$ cat config.mk
export PLATFORM = ihp-sg13g2
export DESIGN_NAME = op_dispatch_fsm_flat
export DESIGN_NICKNAME = d
export VERILOG_FILES = /design/src/rtl/cache_cfg_pkg.sv /design/src/rtl/ctrl_types_pkg.sv /design/src/rtl/op_dispatch_fsm_if.sv /design/src/rtl/dispatch_watchdog.sv /design/src/rtl/op_dispatch_fsm.sv /design/src/flat_wrapper.sv
export SDC_FILE = /design/constraint.sdc
export NUM_CORES = 1
export LEC_CHECK = 0
export BUFFER_PORTS_ARGS = -buffer_cell sg13g2_buf_2
export CAP_MARGIN = 20
export CORE_AREA = 20 20 83 86
export CTS_CLUSTER_SIZE = 6
export DETAILED_ROUTE_END_ITERATION = 8
export DIE_AREA = 0 0 103 106
export GPL_TIMING_DRIVEN = 0
export MAX_ROUTING_LAYER = Metal4
export SETUP_SLACK_MARGIN = 0.2
export SLEW_MARGIN = 20
export SYNTH_ARGS = -nofsm -noshare
export SYNTH_HDL_FRONTEND = slang
export SYNTH_HIERARCHICAL = 1
export SYNTH_SLANG_ARGS = --single-unit
$ cat constraint.sdc
create_clock -name clk -period 1.1 [get_ports clk]
set_input_delay 0.11 -clock clk [delete_from_list [all_inputs] [get_ports clk]]
set_output_delay 0.11 -clock clk [all_outputs]
set_load 0.1 [all_outputs]
$ cat src/rtl/cache_cfg_pkg.sv
// Cache controller build-time defaults.
package cache_cfg_pkg;

  // Default watchdog limit for the command dispatcher, in EXEC cycles
  // counted after the enter cycle.
  localparam int DISPATCH_TIMEOUT_CYCLES = 16;

endpackage

$ cat src/rtl/ctrl_types_pkg.sv
// Shared controller types: sub-FSM command status plus the dispatcher's
// operation, response and state encodings.
package ctrl_types_pkg;

  // Status reported by a GET/PUT/DEL sub-FSM: {done, error}.
  typedef struct packed {
    logic done;
    logic error;
  } sub_cmd_t;

  // Request operation; encoding 2'd3 is illegal and never latched.
  typedef enum logic [1:0] {
    OP_GET = 2'd0,
    OP_PUT = 2'd1,
    OP_DEL = 2'd2
  } op_e;

  // Response status returned to the requester.
  typedef enum logic [1:0] {
    RESP_OK      = 2'd0,
    RESP_ERR     = 2'd1,
    RESP_TIMEOUT = 2'd2,
    RESP_ILLEGAL = 2'd3
  } resp_e;

  // Dispatcher top-level states.
  typedef enum logic [1:0] {
    ST_IDLE = 2'd0,
    ST_EXEC = 2'd1,
    ST_RESP = 2'd2
  } dispatch_state_e;

  // Raw request encoding that selects no sub-FSM.
  localparam logic [1:0] OP_ILLEGAL_CODE = 2'd3;

endpackage

$ cat src/rtl/op_dispatch_fsm_if.sv
// Request/response handshakes and sub-FSM enable/status bundle of the
// command dispatcher. slave = dispatcher side, master = environment side.
interface op_dispatch_fsm_if;
  import ctrl_types_pkg::*;

  logic       req_valid;
  logic       req_ready;
  logic [1:0] req_op;

  logic       get_en;
  logic       put_en;
  logic       del_en;
  logic       get_enter;
  logic       put_enter;
  logic       del_enter;

  sub_cmd_t   get_cmd;
  sub_cmd_t   put_cmd;
  sub_cmd_t   del_cmd;

  logic       resp_valid;
  logic       resp_ready;
  resp_e      resp_status;
  logic       busy;

  modport slave (
    input  req_valid, req_op, get_cmd, put_cmd, del_cmd, resp_ready,
    output req_ready, get_en, put_en, del_en, get_enter, put_enter, del_enter,
    output resp_valid, resp_status, busy
  );

  modport master (
    output req_valid, req_op, get_cmd, put_cmd, del_cmd, resp_ready,
    input  req_ready, get_en, put_en, del_en, get_enter, put_enter, del_enter,
    input  resp_valid, resp_status, busy
  );

endinterface

$ cat src/rtl/dispatch_watchdog.sv
// Saturating EXEC-cycle counter for the dispatcher watchdog.
// The count includes the enter cycle, so on the k-th cycle after enter the
// counter holds k; expired_o flags the cycle whose count equals LIMIT.
module dispatch_watchdog #(
  parameter int LIMIT = 16
) (
  input  logic clk,
  input  logic rst,
  input  logic clear_i,
  input  logic enable_i,
  output logic expired_o
);

  localparam int               CNT_W   = $clog2(LIMIT + 1);
  localparam logic [CNT_W-1:0] LIMIT_C = CNT_W'(LIMIT);
  localparam logic [CNT_W-1:0] ONE_C   = CNT_W'(1);

  logic [CNT_W-1:0] cnt_q;
  logic [CNT_W-1:0] cnt_d;

  // Clear has priority; otherwise count enabled cycles and hold at LIMIT.
  always_comb begin
    cnt_d = cnt_q;
    if (clear_i) begin
      cnt_d = '0;
    end else if (enable_i && (cnt_q != LIMIT_C)) begin
      cnt_d = cnt_q + ONE_C;
    end
  end

  // Counter register.
  always_ff @(posedge clk) begin
    if (rst) begin
      cnt_q <= '0;
    end else begin
      cnt_q <= cnt_d;
    end
  end

  assign expired_o = enable_i && (cnt_q == LIMIT_C);

endmodule

$ cat src/rtl/op_dispatch_fsm.sv
// Cache controller command dispatcher: accepts one GET/PUT/DEL request,
// enables the matching sub-FSM, collects its done/error status and returns
// a single registered response.
// Optional watchdog: define CTRL_DISPATCH_TIMEOUT_EN to abort a sub-FSM that
// does not report within TIMEOUT_CYCLES post-enter EXEC cycles.
module op_dispatch_fsm
  import ctrl_types_pkg::*;
  import cache_cfg_pkg::*;
#(
  parameter int TIMEOUT_CYCLES = DISPATCH_TIMEOUT_CYCLES
) (
  input logic              clk,
  input logic              rst,
  op_dispatch_fsm_if.slave bus
);

  dispatch_state_e state_q, state_d;
  op_e             op_q, op_d;
  resp_e           status_q, status_d;
  logic            enter_q, enter_d;
  sub_cmd_t        sel_cmd;
  logic            wd_expired;

  // A watchdog limit of zero would time out before any report is possible.
  if (TIMEOUT_CYCLES < 1) begin : g_bad_timeout
    $error("op_dispatch_fsm: TIMEOUT_CYCLES must be at least 1");
  end

`ifdef CTRL_DISPATCH_TIMEOUT_EN
  logic wd_clear;
  logic wd_enable;

  assign wd_clear  = (state_q == ST_IDLE) && bus.req_valid &&
                     (bus.req_op != OP_ILLEGAL_CODE);
  assign wd_enable = (state_q == ST_EXEC);

  dispatch_watchdog #(
    .LIMIT (TIMEOUT_CYCLES)
  ) u_watchdog (
    .clk       (clk),
    .rst       (rst),
    .clear_i   (wd_clear),
    .enable_i  (wd_enable),
    .expired_o (wd_expired)
  );
`else
  assign wd_expired = 1'b0;
`endif

  // Pick the latched op's status; the other two sub-FSMs are never looked at.
  always_comb begin
    sel_cmd = bus.del_cmd;
    unique case (op_q)
      OP_GET:  sel_cmd = bus.get_cmd;
      OP_PUT:  sel_cmd = bus.put_cmd;
      default: sel_cmd = bus.del_cmd;
    endcase
  end

  // Next-state logic: accept in IDLE, wait for report/timeout in EXEC,
  // hold the response in RESP until it is taken.
  always_comb begin
    state_d  = state_q;
    op_d     = op_q;
    status_d = status_q;
    enter_d  = 1'b0;
    unique case (state_q)
      ST_IDLE: begin
        if (bus.req_valid) begin
          if (bus.req_op == OP_ILLEGAL_CODE) begin
            status_d = RESP_ILLEGAL;
            state_d  = ST_RESP;
          end else begin
            op_d    = op_e'(bus.req_op);
            enter_d = 1'b1;
            state_d = ST_EXEC;
          end
        end
      end
      ST_EXEC: begin
        // Status on the enter cycle belongs to the sub-FSM's previous life.
        if (!enter_q) begin
          if (sel_cmd.error) begin
            status_d = RESP_ERR;
            state_d  = ST_RESP;
          end else if (sel_cmd.done) begin
            status_d = RESP_OK;
            state_d  = ST_RESP;
          end else if (wd_expired) begin
            status_d = RESP_TIMEOUT;
            state_d  = ST_RESP;
          end
        end
      end
      ST_RESP: begin
        if (bus.resp_ready) begin
          state_d = ST_IDLE;
        end
      end
      default: begin
        state_d = ST_IDLE;
      end
    endcase
  end

  // State, latched op, latched status and first-EXEC-cycle flag.
  always_ff @(posedge clk) begin
    if (rst) begin
      state_q  <= ST_IDLE;
      op_q     <= OP_GET;
      status_q <= RESP_OK;
      enter_q  <= 1'b0;
    end else begin
      state_q  <= state_d;
      op_q     <= op_d;
      status_q <= status_d;
      enter_q  <= enter_d;
    end
  end

  // All outputs decode from registered state only.
  assign bus.get_en      = (state_q == ST_EXEC) && (op_q == OP_GET);
  assign bus.put_en      = (state_q == ST_EXEC) && (op_q == OP_PUT);
  assign bus.del_en      = (state_q == ST_EXEC) && (op_q == OP_DEL);
  assign bus.get_enter   = bus.get_en && enter_q;
  assign bus.put_enter   = bus.put_en && enter_q;
  assign bus.del_enter   = bus.del_en && enter_q;

  assign bus.req_ready   = (state_q == ST_IDLE);
  assign bus.resp_valid  = (state_q == ST_RESP);
  assign bus.resp_status = status_q;
  assign bus.busy        = (state_q != ST_IDLE);

endmodule

$ cat src/flat_wrapper.sv
// flat-port wrapper written by rule: the top's interface ports become plain ports
module op_dispatch_fsm_flat import ctrl_types_pkg::*; import cache_cfg_pkg::*;
#(
  parameter int TIMEOUT_CYCLES = DISPATCH_TIMEOUT_CYCLES
)
  (clk, rst, bus_req_valid, bus_req_op, bus_get_cmd, bus_put_cmd, bus_del_cmd, bus_resp_ready, bus_req_ready, bus_get_en, bus_put_en, bus_del_en, bus_get_enter, bus_put_enter, bus_del_enter, bus_resp_valid, bus_resp_status, bus_busy);
  op_dispatch_fsm_if bus_i ();
  input logic clk;
  input logic rst;
  input wire logic [$bits(bus_i.req_valid)-1:0] bus_req_valid;
  input wire logic [$bits(bus_i.req_op)-1:0] bus_req_op;
  input wire logic [$bits(bus_i.get_cmd)-1:0] bus_get_cmd;
  input wire logic [$bits(bus_i.put_cmd)-1:0] bus_put_cmd;
  input wire logic [$bits(bus_i.del_cmd)-1:0] bus_del_cmd;
  input wire logic [$bits(bus_i.resp_ready)-1:0] bus_resp_ready;
  output wire logic [$bits(bus_i.req_ready)-1:0] bus_req_ready;
  output wire logic [$bits(bus_i.get_en)-1:0] bus_get_en;
  output wire logic [$bits(bus_i.put_en)-1:0] bus_put_en;
  output wire logic [$bits(bus_i.del_en)-1:0] bus_del_en;
  output wire logic [$bits(bus_i.get_enter)-1:0] bus_get_enter;
  output wire logic [$bits(bus_i.put_enter)-1:0] bus_put_enter;
  output wire logic [$bits(bus_i.del_enter)-1:0] bus_del_enter;
  output wire logic [$bits(bus_i.resp_valid)-1:0] bus_resp_valid;
  output wire logic [$bits(bus_i.resp_status)-1:0] bus_resp_status;
  output wire logic [$bits(bus_i.busy)-1:0] bus_busy;
  assign bus_i.req_valid = bus_req_valid;
  assign bus_i.req_op = bus_req_op;
  assign bus_i.get_cmd = bus_get_cmd;
  assign bus_i.put_cmd = bus_put_cmd;
  assign bus_i.del_cmd = bus_del_cmd;
  assign bus_i.resp_ready = bus_resp_ready;
  assign bus_req_ready = bus_i.req_ready;
  assign bus_get_en = bus_i.get_en;
  assign bus_put_en = bus_i.put_en;
  assign bus_del_en = bus_i.del_en;
  assign bus_get_enter = bus_i.get_enter;
  assign bus_put_enter = bus_i.put_enter;
  assign bus_del_enter = bus_i.del_enter;
  assign bus_resp_valid = bus_i.resp_valid;
  assign bus_resp_status = bus_i.resp_status;
  assign bus_busy = bus_i.busy;
  op_dispatch_fsm #(.TIMEOUT_CYCLES(TIMEOUT_CYCLES)) u_core (.clk(clk), .rst(rst), .bus(bus_i));
endmodule
==> results.txt, run 1 <==
The run finished with clean final reports. The max-slew violation total from the final report is 0. The cell row count came out at 16. The number of failing hold endpoints at the final stage was 0.

In this design, the largest share of critical-path delay is due to compound AO/OA/AOI/OAI gates. The most instantiated flip-flop cell in the synthesis netlist is sg13g2_dfrbpq_1. After detailed placement, the total cell area comes to 1105 um^2. The maximum clock path buffer count came out at 2. The final period demand of the worst path came out at 991.1 ps. The distinct cell type count after synthesis is 22. The total length of routed Metal3 wires came out at 1137 um. The floorplan step defined a die boundary enclosing 10,920 um^2. The worst clock skew came out at 1.744 ps. The vias after detailed routing came out at 524.

TritonCTS built the clock tree. The via count of the first global-routing pass is between 500 and 600. The starting utilization of the core area came out at 21.88%. After filler insertion, the fill cell instance count of the layout stands at ~250. The amount of wire on Metal4 after detailed routing is roughly 23 um. The type of the tightest min-delay check is input pin to flip-flop. Across the VDD grid, the largest voltage drop is 3.111 mV. The net switching power of the design came out at 0.2398 mW. From bottom edge to top edge, the die measures ~110 um.

Summing all non-filler instances in the final layout gives an area of 1415 um^2. The number of synthesis warnings is 4. The final estimated routing congestion in global placement is 0.6340. The transition time at the pin with the least slew margin came out at 219.2 ps. For this run, the detailed router's first-pass iteration total came to 2. After routing, the total negative slack on setup checks comes to 0 ps. The overall power after layout is 0.7820 mW. The per-cell via count in the routed design is 5.038. The insertion delay to the later sink of the worst-skew pair came out at 160 ps.

The combined area of all synthesized cells is around 830 um^2. The final layout net count is 117. The remaining antenna violation count after routing came out at 0. The number of remaining DRC errors is 0. The setup violation total in the final timing report is 0. The synthesized instance count is 56. Setup repair after global routing could not meet its margin everywhere. The area added between synthesis and finish is 71.43%. The sequential share of power is 49.1%. The DRC marker count from the first detailed-route iteration is 49. The first-pass GRT wire length came out at 3571 um. The post-route Metal2 wirelength is approximately 1200 um. The core area came out at 3774 um^2. The share of power burned in combinational logic came out at between 30% and 40%. Clock-pin slew was measured on the worst setup and hold paths at ~50 ps. The tree is rooted in a sg13g2_buf_2. Data on the critical path arrives at its endpoint at between 1000 and 1500 ps.

Internal power comes to 0.5421 mW. The total half-perimeter wirelength after legalization and detailed placement is about 1700 um. The count of H-tree levels built during CTS came out at 1. The TritonCTS buffer count is 3.

The worst max-slew margin expressed relative to the limit is 91.26%. The max-fanout violation count came out at 0. The count of input and output buffers came out at 22.

The final standard cell utilization of the core came out at 37.50%. The proportion of power drawn by the clock network came out at 16.1%. The maximum operating frequency came out at 1.009 GHz.

The leakage dissipation is roughly 160 nW. STA classifies the critical path startpoint as a flip-flop. After global routing the overflow that remains totals 0. The tightest hold path in the finished design has a slack of 121.9 ps. The routed wire length came out at 2372 um. The pin count of the biggest net entering global routing is 9. The die is 103 um wide. The fraction of layout cells with a size suffix above 1 is a little under half. The average size of a mapped cell came out at about 15 um^2. Dividing the detail-routed wire length by the instance count gives 22.81 um. The global router's overall resource usage came out at 4.494%. The kind of critical path is flip-flop to flip-flop. The largest fanout on the critical path is 4.

The fraction of the yosys area taken by sequential cells is approximately two fifths. The number of antenna cells inserted is 0. The fraction of the cycle the final worst path needs came out at 90.10%.

Power spread over the standard cell area amounts to 552.5 nW/um^2. The number of buffer and inverter instances along the worst setup path came out at 0. The number of antenna violations at the first check in global routing is 0.

The signal on the critical path passes through mux2_1 > o21ai_1 > nand2_1 > a221oi_1. The slowest stage of the critical path belongs to the cell sg13g2_dfrbpq_2. The number of well taps came out at 0. After synthesis the netlist holds a flip-flop and latch count of 7. During I/O placement, the number of pins put on the boundary was 23. The fraction of power spent switching nets came out at a little under a third. The kind of capture point of the worst setup path is a flip-flop. The hold buffer count at CTS is 0. The reported max-cap violation count is 0. The tree built by TritonCTS fans out to 7 sinks. The required time reported for the critical path endpoint is 1110 ps. The largest single stage delay on the critical path is 210 ps.
[registers in the layout, summed over array words and instances (netlist names)]
name	cells
u_core/enter_q	1
u_core/bus.resp_status	2
u_core/op_q	2
u_core/state_q	2
[final cells by class]
cell class                 instances  area [um^2]  area share (%)
tie                                7        50.80           3.590
clock inverter                     1        5.443          0.3846
clock buffer                       3        27.22           1.923
timing repair buffer              38        464.5           32.82
multi-input combinational         42        479.0           33.85
sequential                         7        350.2           24.74
inverter                           6        38.10           2.692
[power by group through the flow]
stage,registers [mW],logic [mW],clock network (mW)
3_3_place_gp,0.392,0.204,0
4_1_cts,0.383,0.241,0.125
6_report,0.384,0.272,0.126
3_5_place_dp,0.393,0.207,0
5_1_grt,0.386,0.289,0.144
2_1_floorplan,0.412,0.136,0
[path summary, 6_finish.rpt]
kind                            slack [ps]                                    from                                     end  depth (start not counted)
worst min register to register         310  u_core/bus.resp_status[1]$_SDFFE_PP0P_  u_core/bus.resp_status[1]$_SDFFE_PP0P_                          2
worst max-delay path                   110             u_core/op_q[0]$_SDFFE_PP0P_  u_core/bus.resp_status[1]$_SDFFE_PP0P_                          4
worst min-delay path                   120                                     rst             u_core/op_q[0]$_SDFFE_PP0P_                          2
worst max register to register         110             u_core/op_q[0]$_SDFFE_PP0P_  u_core/bus.resp_status[1]$_SDFFE_PP0P_                          4
[Yosys cell counts (2+ instances only)]
cell type | n | area (um^2)
sg13g2_mux2_1 | 3 | 54.43
sg13g2_a21oi_1 | 3 | 27.22
sg13g2_nand2_1 | 2 | 14.52
sg13g2_nand2b_1 | 3 | 27.22
sg13g2_inv_1 | 6 | 32.66
sg13g2_nor2b_1 | 6 | 54.43
sg13g2_nor2_1 | 3 | 21.77
sg13g2_nand3_1 | 2 | 18.14
sg13g2_dfrbpq_1 | 7 | 342.9
sg13g2_and2_1 | 5 | 45.36
sg13g2_nor3_1 | 3 | 27.22
sg13g2_a221oi_1 | 3 | 43.55
[metrics by stage]
stage | std cells | worst slack [ps]
5_1_grt | 104 | 22.76
2_1_floorplan | 62 | -325.9
3_5_place_dp | 84 | -1.567
6_report | 104 | 108.9
3_3_place_gp | 84 | 45.50
4_1_cts | 102 | 88.76
[cell usage in the layout (no fill, tap or decap), types with 2 or more instances in the layout]
| cell | n |
|---|---|
| sg13g2_inv_1 | 6 |
| sg13g2_tiehi | 7 |
| sg13g2_a21oi_1 | 3 |
| sg13g2_buf_1 | 9 |
| sg13g2_nor2_1 | 3 |
| sg13g2_dfrbpq_2 | 4 |
| sg13g2_dfrbpq_1 | 3 |
| sg13g2_nor2b_1 | 5 |
| sg13g2_and2_1 | 2 |
| sg13g2_nand2_1 | 2 |
| sg13g2_mux2_1 | 3 |
| sg13g2_and2_2 | 3 |
| sg13g2_buf_8 | 9 |
| sg13g2_nor3_2 | 3 |
| sg13g2_buf_2 | 22 |
| sg13g2_nand2b_1 | 2 |
| sg13g2_a221oi_1 | 3 |
| sg13g2_nand3_1 | 2 |
[repair_timing]
action	4_1_cts	5_1_grt
gates resized for setup	17	11
cloned	0	0
setup endpoints to repair	12	15
pin swaps	8	3
setup buffers	14	2
[kinds of logic (layout without fill, tap and decap cells)]
logic type,after synthesis,after routing,share of synthesized area (%)
and+or+nand+nor,30,30,33.41
AOI/OAI and AO/OA,8,8,11.21
DFF,7,7,41.54
buffers and inverters,6,48,3.956
muxes,4,4,9.011
other,1,7,0.8791
[layer usage]
metal / global-route usage (%) / part of all wire [%] / vias up
Metal3: 5.365 / 48 / 8
Metal4: 0 / 0.97 / 0
Metal2: 7.770 / 51 / 229
Metal1: - / - / 287
Metal5: - / 0 / -
No activity file was read; power rests on OpenSTA's default activity.
==> inputs of run 2 (changes only) <==
Settings changed: CELL_PAD_IN_SITES_DETAIL_PLACEMENT from default to 2, CELL_PAD_IN_SITES_GLOBAL_PLACEMENT from default to 2, CORE_AREA 20 20 83 86 to 18 18 81 84, DIE_AREA 0 0 103 106 to 0 0 99 102, PLACE_DENSITY_LB_ADDON from default to 0.1.
==> run 2 against run 1 <==
Against the previous run: power is 2.3% lower; cell count stayed put; utilization is 1.9 points lower; sequential cell count stayed put; sequential share of layout area is 0.22 points lower; die area is 7.5% lower; wire length is 8.3% higher; global-route usage is 0.36 points higher; critical endpoint is now bus_get_enter; largest power group unchanged.
==> results.txt, run 2 (same netlist as run 1, synthesis figures left out) <==
The max-slew violation total from the final report came to 0. The average routed wire per standard cell came out at 24.69 um. The kind of critical path is flip-flop to output pin.

The final estimated routing congestion in global placement came out at 0.6098. Once placement finished, the instance area stood at around 1100 um^2. The number of failing hold endpoints at the final stage is 0. The count of input and output buffers is 22. The insertion delay to the later sink of the worst-skew pair came out at 150 ps. Clock tree synthesis found a total of 7 sinks. Setup repair after global routing could not meet its margin everywhere. The count of H-tree levels built during CTS is 1.

The maximum operating frequency is 1.001 GHz. The via count of the first global-routing pass is 558. Walking the worst path, the cells encountered are nand2b_1 > buf_4 > nor3_2 > and2_2 > buf_8. The largest single stage delay on the critical path is 200 ps. 0 antenna diodes ended up in the layout. The y dimension of the die is 102 um. In the final timing run, aggregate negative setup slack is 0 ps. The TritonCTS buffer count came out at 3. The placement-stage worst setup slack came out at ~8.6 ps. The critical path contains buffers and inverters numbering 2 combined. The global router's overall resource usage is under 10%. Wire segments on Metal4 add up to around 30 um in the final route. The setup violation total in the final timing report came out at 0. The largest fanout on the critical path came out at 5. The reported max-cap violation count is 0. The length of the first detailed-routing pass in iterations is 4. Leaving out fill and tap cells, the most frequent cell in the layout is sg13g2_buf_2. The core area came out at 4010 um^2. Broken down by cell family, the worst path's largest delay share belongs to simple AND/OR/NAND/NOR gates. The kind of capture point of the worst setup path is an output pin. The total half-perimeter wirelength after legalization and detailed placement came out at 1876 um.

The type of the tightest min-delay check is input pin to flip-flop. The area added between synthesis and finish is 72.97%. The number of antenna violations at the first check in global routing is 0. After clock tree synthesis, the flow added hold-fix buffers numbering 0.

Once detail routing completed, the nets flagged for antenna violations numbered 0. The analysis attributes to cell leakage a power of 170.5 nW. The first-pass GRT wire length is 3801 um. The required time reported for the critical path endpoint is ~990 ps.

The top cell types in the final layout, fill and taps aside, are sg13g2_buf_2, sg13g2_buf_1, sg13g2_tiehi. The setup slack of the critical path after layout came out at 101.2 ps. The pin count of the biggest net entering global routing is 9. TritonCTS built the clock tree.

The maximum clock path buffer count came out at 2. Cells fill between 30% and 40% of the core in the end. The flow ran to the end, and the final reports show no timing, DRC or antenna violations. In the detailed route, the total length drawn on Metal3 is 1148 um.

After routing the design area is about 1400 um^2. The number of remaining DRC errors is 0. The flow inserted 0 tap cells.

VDD sags by at most around 1.7 mV. Including well taps, the total number of placed cells is 84. For this design, the slowest cell found on the critical path is sg13g2_dfrbpq_2. The root buffer cell chosen for the clock tree is sg13g2_buf_2. The post-route Metal2 wirelength came out at 1389 um. Counting the fill cells in the layout gives 283. The max-fanout violation count came to 0. The starting utilization of the core area is just over 20%. The fraction of layout cells with a size suffix above 1 is 45.19%. The width of the die came out at 99 um.

In this run the tightest slew margin relative to its limit is between 90% and 100%. The transition time at the pin with the least slew margin is 220.1 ps. The net count of the finished layout is 117. For the final database, setup skew stands at 5.899 ps.

The worst hold slack across all endpoints came out at 145.3 ps. The die covers a little over 10,000 um^2. After global routing the overflow that remains totals 0. The cell row count is 17. The count of boundary I/O pins came out at 23. The vias after detailed routing came out at 507. The per-cell via count in the routed design came out at 4.875. Power comes to 0.7636 mW. The arrival time at the worst endpoint is 890 ps. The routed design could run at a clock period as short as 998.8 ps. The post-layout instance count excluding filler cells is 104. The clock transition at the registers of the reported paths is 60 ps. Dividing the final minimum period by the clock period gives 90.80%. After the first detailed-routing iteration, the DRC count stood at 18. The power per cell area is between 500 and 600 nW/um^2. The critical path startpoint category is a flip-flop.

The routed wire length came out at 2568 um.
-- run 2: layout make-up --
cell class                 instances  area (um^2)  share of cell area, %
tie                                7        50.80                  3.558
clock inverter                     1        5.443                 0.3812
sequential                         7        350.2                  24.52
timing repair buffer              38        473.6                  33.16
clock buffer                       3        27.22                  1.906
multi-input combinational         42        482.6                  33.80
inverter                           6        38.10                  2.668
-- run 2: layer usage --
layer	GRT usage [%]	part of all wire, %	vias to the layer above
Metal1	-	-	287
Metal2	9.027	54	217
Metal3	5.388	45	3
Metal4	0	1.2	0
Metal5	-	0	-
-- run 2: final timing paths --
| check | from | endpoint | slack, ps | depth (start not counted) |
|---|---|---|---|---|
| setup / recovery | u_core/state_q[1]$_SDFFE_PP0P_ | bus_get_enter | 100 | 5 |
| hold / removal | rst | u_core/op_q[1]$_SDFFE_PP0P_ | 150 | 2 |
| setup reg to reg | u_core/state_q[1]$_SDFFE_PP0P_ | u_core/op_q[0]$_SDFFE_PP0P_ | 150 | 6 |
| hold reg to reg | u_core/bus.resp_status[1]$_SDFFE_PP0P_ | u_core/bus.resp_status[1]$_SDFFE_PP0P_ | 320 | 2 |
-- run 2: repair_timing --
action / in CTS / in global routing
resized for setup: 16 / 6
endpoints found under the setup margin: 12 / 13
setup buffers: 10 / 6
pin swaps: 6 / 2
-- run 2: worst register-to-register path: stages, from the launching register on --
cell and delay (ps):
sg13g2_dfrbpq_2 200, sg13g2_buf_1 80, sg13g2_nor2_2 80, sg13g2_nand3_1 120
sg13g2_buf_4 120, sg13g2_mux2_1 130, sg13g2_nor2b_1 90
-- run 2: power breakdown --
group | total (mW) | switching, mW | internal, mW
clock network | 0.121 | 0.0644 | 0.0567
logic | 0.257 | 0.156 | 0.101
registers | 0.386 | 0.0134 | 0.372
==> inputs of run 3 (changes only) <==
Settings changed: ABC_AREA from default to 1.
Clock period 1.1 ns to 1.3 ns, I/O delays scaled along.
==> run 3 against run 2 <==
Against the previous run: largest power group is now combinational logic; setup slack improved by 170 ps; clock power decreased by 17%; critical endpoint is now bus_put_en; hold slack got worse by 39 ps; final area decreased by 15%; utilization decreased by 5.5 points.
==> results.txt, run 3 <==
The critical path contains buffers and inverters numbering 3 combined. In the post-synthesis netlist, the biggest area contributors are sg13g2_dfrbpq_1, sg13g2_inv_1, sg13g2_nand2_1, sg13g2_nand3_1, sg13g2_nor3_1. The remaining antenna violation count after routing is 0. Setup repair after global routing left no endpoint under its margin. The final standard cell utilization of the core came out at 30.14%.

By instance count, the leading cell after synthesis is sg13g2_inv_1. The via count of the first global-routing pass was 571. The area enclosed by the die boundary came out at 10,100 um^2.

The transition time at the pin with the least slew margin is 232.9 ps. The final layout contains routed wiring with a total length of 2070 um. The number of well taps is 0. The count of input and output buffers came out at 22. The area added between synthesis and finish came out at 43.84%. In this run the cell area of the synthesized design comes to 840.1 um^2. The worst clock skew came out at 4.775 ps. The number of antenna violations at the first check in global routing was 0. The synthesized instance count came out at 66. Global routing finished with a remaining overflow of 0. The library cell used most frequently in the layout, excluding fill and tap cells, is sg13g2_buf_2.

The placed standard-cell area is 1096 um^2. The xor/xnor cell area share of the yosys netlist came out at 0%. The reported max-cap violation count came out at 0.

The leakage dissipation came out at approximately 180 nW. The area share of the leading cell type in the synthesized netlist came out at 40.82%. The number of fill cells in the layout is 310. The starting utilization of the core area came out at 20.95%. The sum of negative setup slack came out at 0 ps.

The final period demand of the worst path came out at 1026 ps. The first-pass GRT wire length came out at approximately 3400 um. From bottom edge to top edge, the die measures around 100 um.

The average routed wire per standard cell is roughly 21 um. The top cell types in the final layout, fill and taps aside, are sg13g2_buf_2, sg13g2_inv_1, sg13g2_nand2_1. The max-slew violation total from the final report came out at 0. The final cell area excluding filler cells came out at 1208 um^2. The share of the synthesized area in compound gates (AO/OA/AOI/OAI) is 11.02%. The kind of capture point of the worst setup path is an output pin. In this run the count of I/O pins placed on the die edge is 23. The fraction of the yosys area taken by sequential cells is 40.82%.

The number of remaining DRC errors came out at 0. Ranked by instance count, the synthesized netlist is headed by sg13g2_inv_1, sg13g2_nand2_1, sg13g2_dfrbpq_1, sg13g2_nand3_1, sg13g2_nor3_1. The post-synthesis share of cell area spent on and, or, nand and nor gates is 38.23%. Traced cell by cell, the critical path runs through inv_4 > nand2_2 > buf_4 > nor3_1 > buf_2. The cell at the slowest stage of the critical path is sg13g2_buf_2. The pin count of the biggest net entering global routing came out at 8. For the worst setup path, the data required time is approximately 1200 ps. Among cell families on the critical path, the largest total delay comes from buffers and inverters. The wire-length estimate of the detail-placed layout is approximately 1800 um. STA classifies the critical path startpoint as a flip-flop. The max-fanout violation count came out at 0. The core region is 4010 um^2. The DRC marker count from the first detailed-route iteration came out at 26. The clock transition at the registers of the reported paths came out at 50 ps. Setup violations remaining at the end of the flow were counted as 0. The fraction of layout cells with a size suffix above 1 is 45.45%. The power per cell area came out at 1082 nW/um^2.

The worst IR drop on VDD came out at 6.200 mV. The fraction of the cycle the final worst path needs came out at 78.89%. The type of the tightest min-delay check is input pin to flip-flop. The final estimated routing congestion in global placement is roughly 0.56. The maximum clock path buffer count is 2.

The number of failing hold endpoints at the final stage came to 0. After clock tree synthesis, the flow added hold-fix buffers numbering 0. The maximum operating frequency is 0.9751 GHz. The largest fanout on the critical path came out at 4. The cell row count is 17. Overall power consumption after layout is estimated at 1.308 mW. The TritonCTS buffer count came out at 3. The first detailed-routing pass took 2 iterations. By startpoint and endpoint, the worst setup path is classified as flip-flop to output pin.

TritonCTS built the clock tree. The global router's overall resource usage is under 10%. The proportion of synthesized area in mux cells came out at 0%. The vias after detailed routing came out at 455. The number of antenna cells inserted is 0.

The run finished with clean final reports. In this run the number of H-tree levels came out at 1. The biggest area contributor in the post-synthesis netlist is sg13g2_dfrbpq_1. For this run, the post-layout net count is 112. Counting every sink on the clock net gives 7. The most used flip-flop cell after synthesis is sg13g2_dfrbpq_1. The per-cell via count in the routed design is between 4 and 5.

The tree is rooted in a sg13g2_buf_2. The insertion delay to the later sink of the worst-skew pair came out at 150 ps. The distinct cell type count after synthesis came out at 18. Measured along the x axis, the die boundary spans 99 um. The worst max-slew margin expressed relative to the limit is 90.71%. The flip-flop and latch count after synthesis is 7. For this run, the slowest stage of the critical path takes 240 ps. By area, the combinational part of the netlist is dominated by simple AND/OR/NAND/NOR gates.

The average size of a mapped cell came out at between 10 and 15 um^2. The number of synthesis warnings came out at 4. STA puts the critical path data arrival time at approximately 900 ps. The worst hold slack across all endpoints came out at ~110 ps.
run 3: cell count changes in the layout (fill, tap and decap cells not counted), sizes merged, moves of 2 or more:
cell    change
a221oi      -3
nand2       +8
o21ai       +2
a21oi       +3
inv         +7
and2        -4
nor3        +2
buf        -15
mux2        -4
nand3       +3
nor2        +2
run 3: kinds of logic after synthesis:
logic type / Yosys count
AO/OA/AOI/OAI: 9
buffers and inverters: 13
AND/OR/NAND/NOR: 36
other: 1
flip-flops: 7
run 3: per-layer routing:
metal	wire, um	vias up	GRT usage (%)
Metal5	0	-	-
Metal4	0	0	0
Metal3	855	0	4.868
Metal2	1214	185	8.039
Metal1	-	270	-
run 3: per-stage QoR:
stage          worst slack [ps]  std cells
6_report                  274.5         99
3_5_place_dp              274.3         94
3_3_place_gp              289.2         94
2_1_floorplan            -203.6         72
5_1_grt                   201.9         99
4_1_cts                   225.1         98
run 3: where the power goes:
group | switching (mW) | internal [mW] | total, mW
Clock | 0.0527 | 0.0479 | 0.101
Combinational | 0.564 | 0.201 | 0.764
Sequential | 0.0452 | 0.397 | 0.443
Total | 0.662 | 0.646 | 1.31
run 3: path summary, 6_finish.rpt:
kind	start	to	slack, ps	depth (start not counted)
setup reg to reg	u_core/op_q[1]$_SDFFE_PP0P_	u_core/state_q[0]$_SDFFE_PP0P_	310	8
hold reg to reg	u_core/bus.resp_status[0]$_SDFFE_PP0P_	u_core/bus.resp_status[0]$_SDFFE_PP0P_	290	2
setup / recovery	u_core/state_q[1]$_SDFFE_PP0P_	bus_put_en	270	5
hold / removal	rst	u_core/state_q[1]$_SDFFE_PP0P_	110	2
run 3: area by class of cell:
class,instances,area [um^2],share of cell area (%)
Inverter,13,79.83,6.607
Multi-Input combinational cell,45,439.1,36.34
Sequential cell,7,348.4,28.83
Clock inverter,1,5.443,0.4505
Clock buffer,3,27.22,2.252
Tie cell,7,50.80,4.204
Timing Repair Buffer,23,257.6,21.32
run 3: timing repair:
action                     4_1_cts  5_1_grt
pin swaps                        0        2
gates resized for setup         10        1
cloned                           0        0
setup endpoints to repair        3        7
setup buffers                    0        1
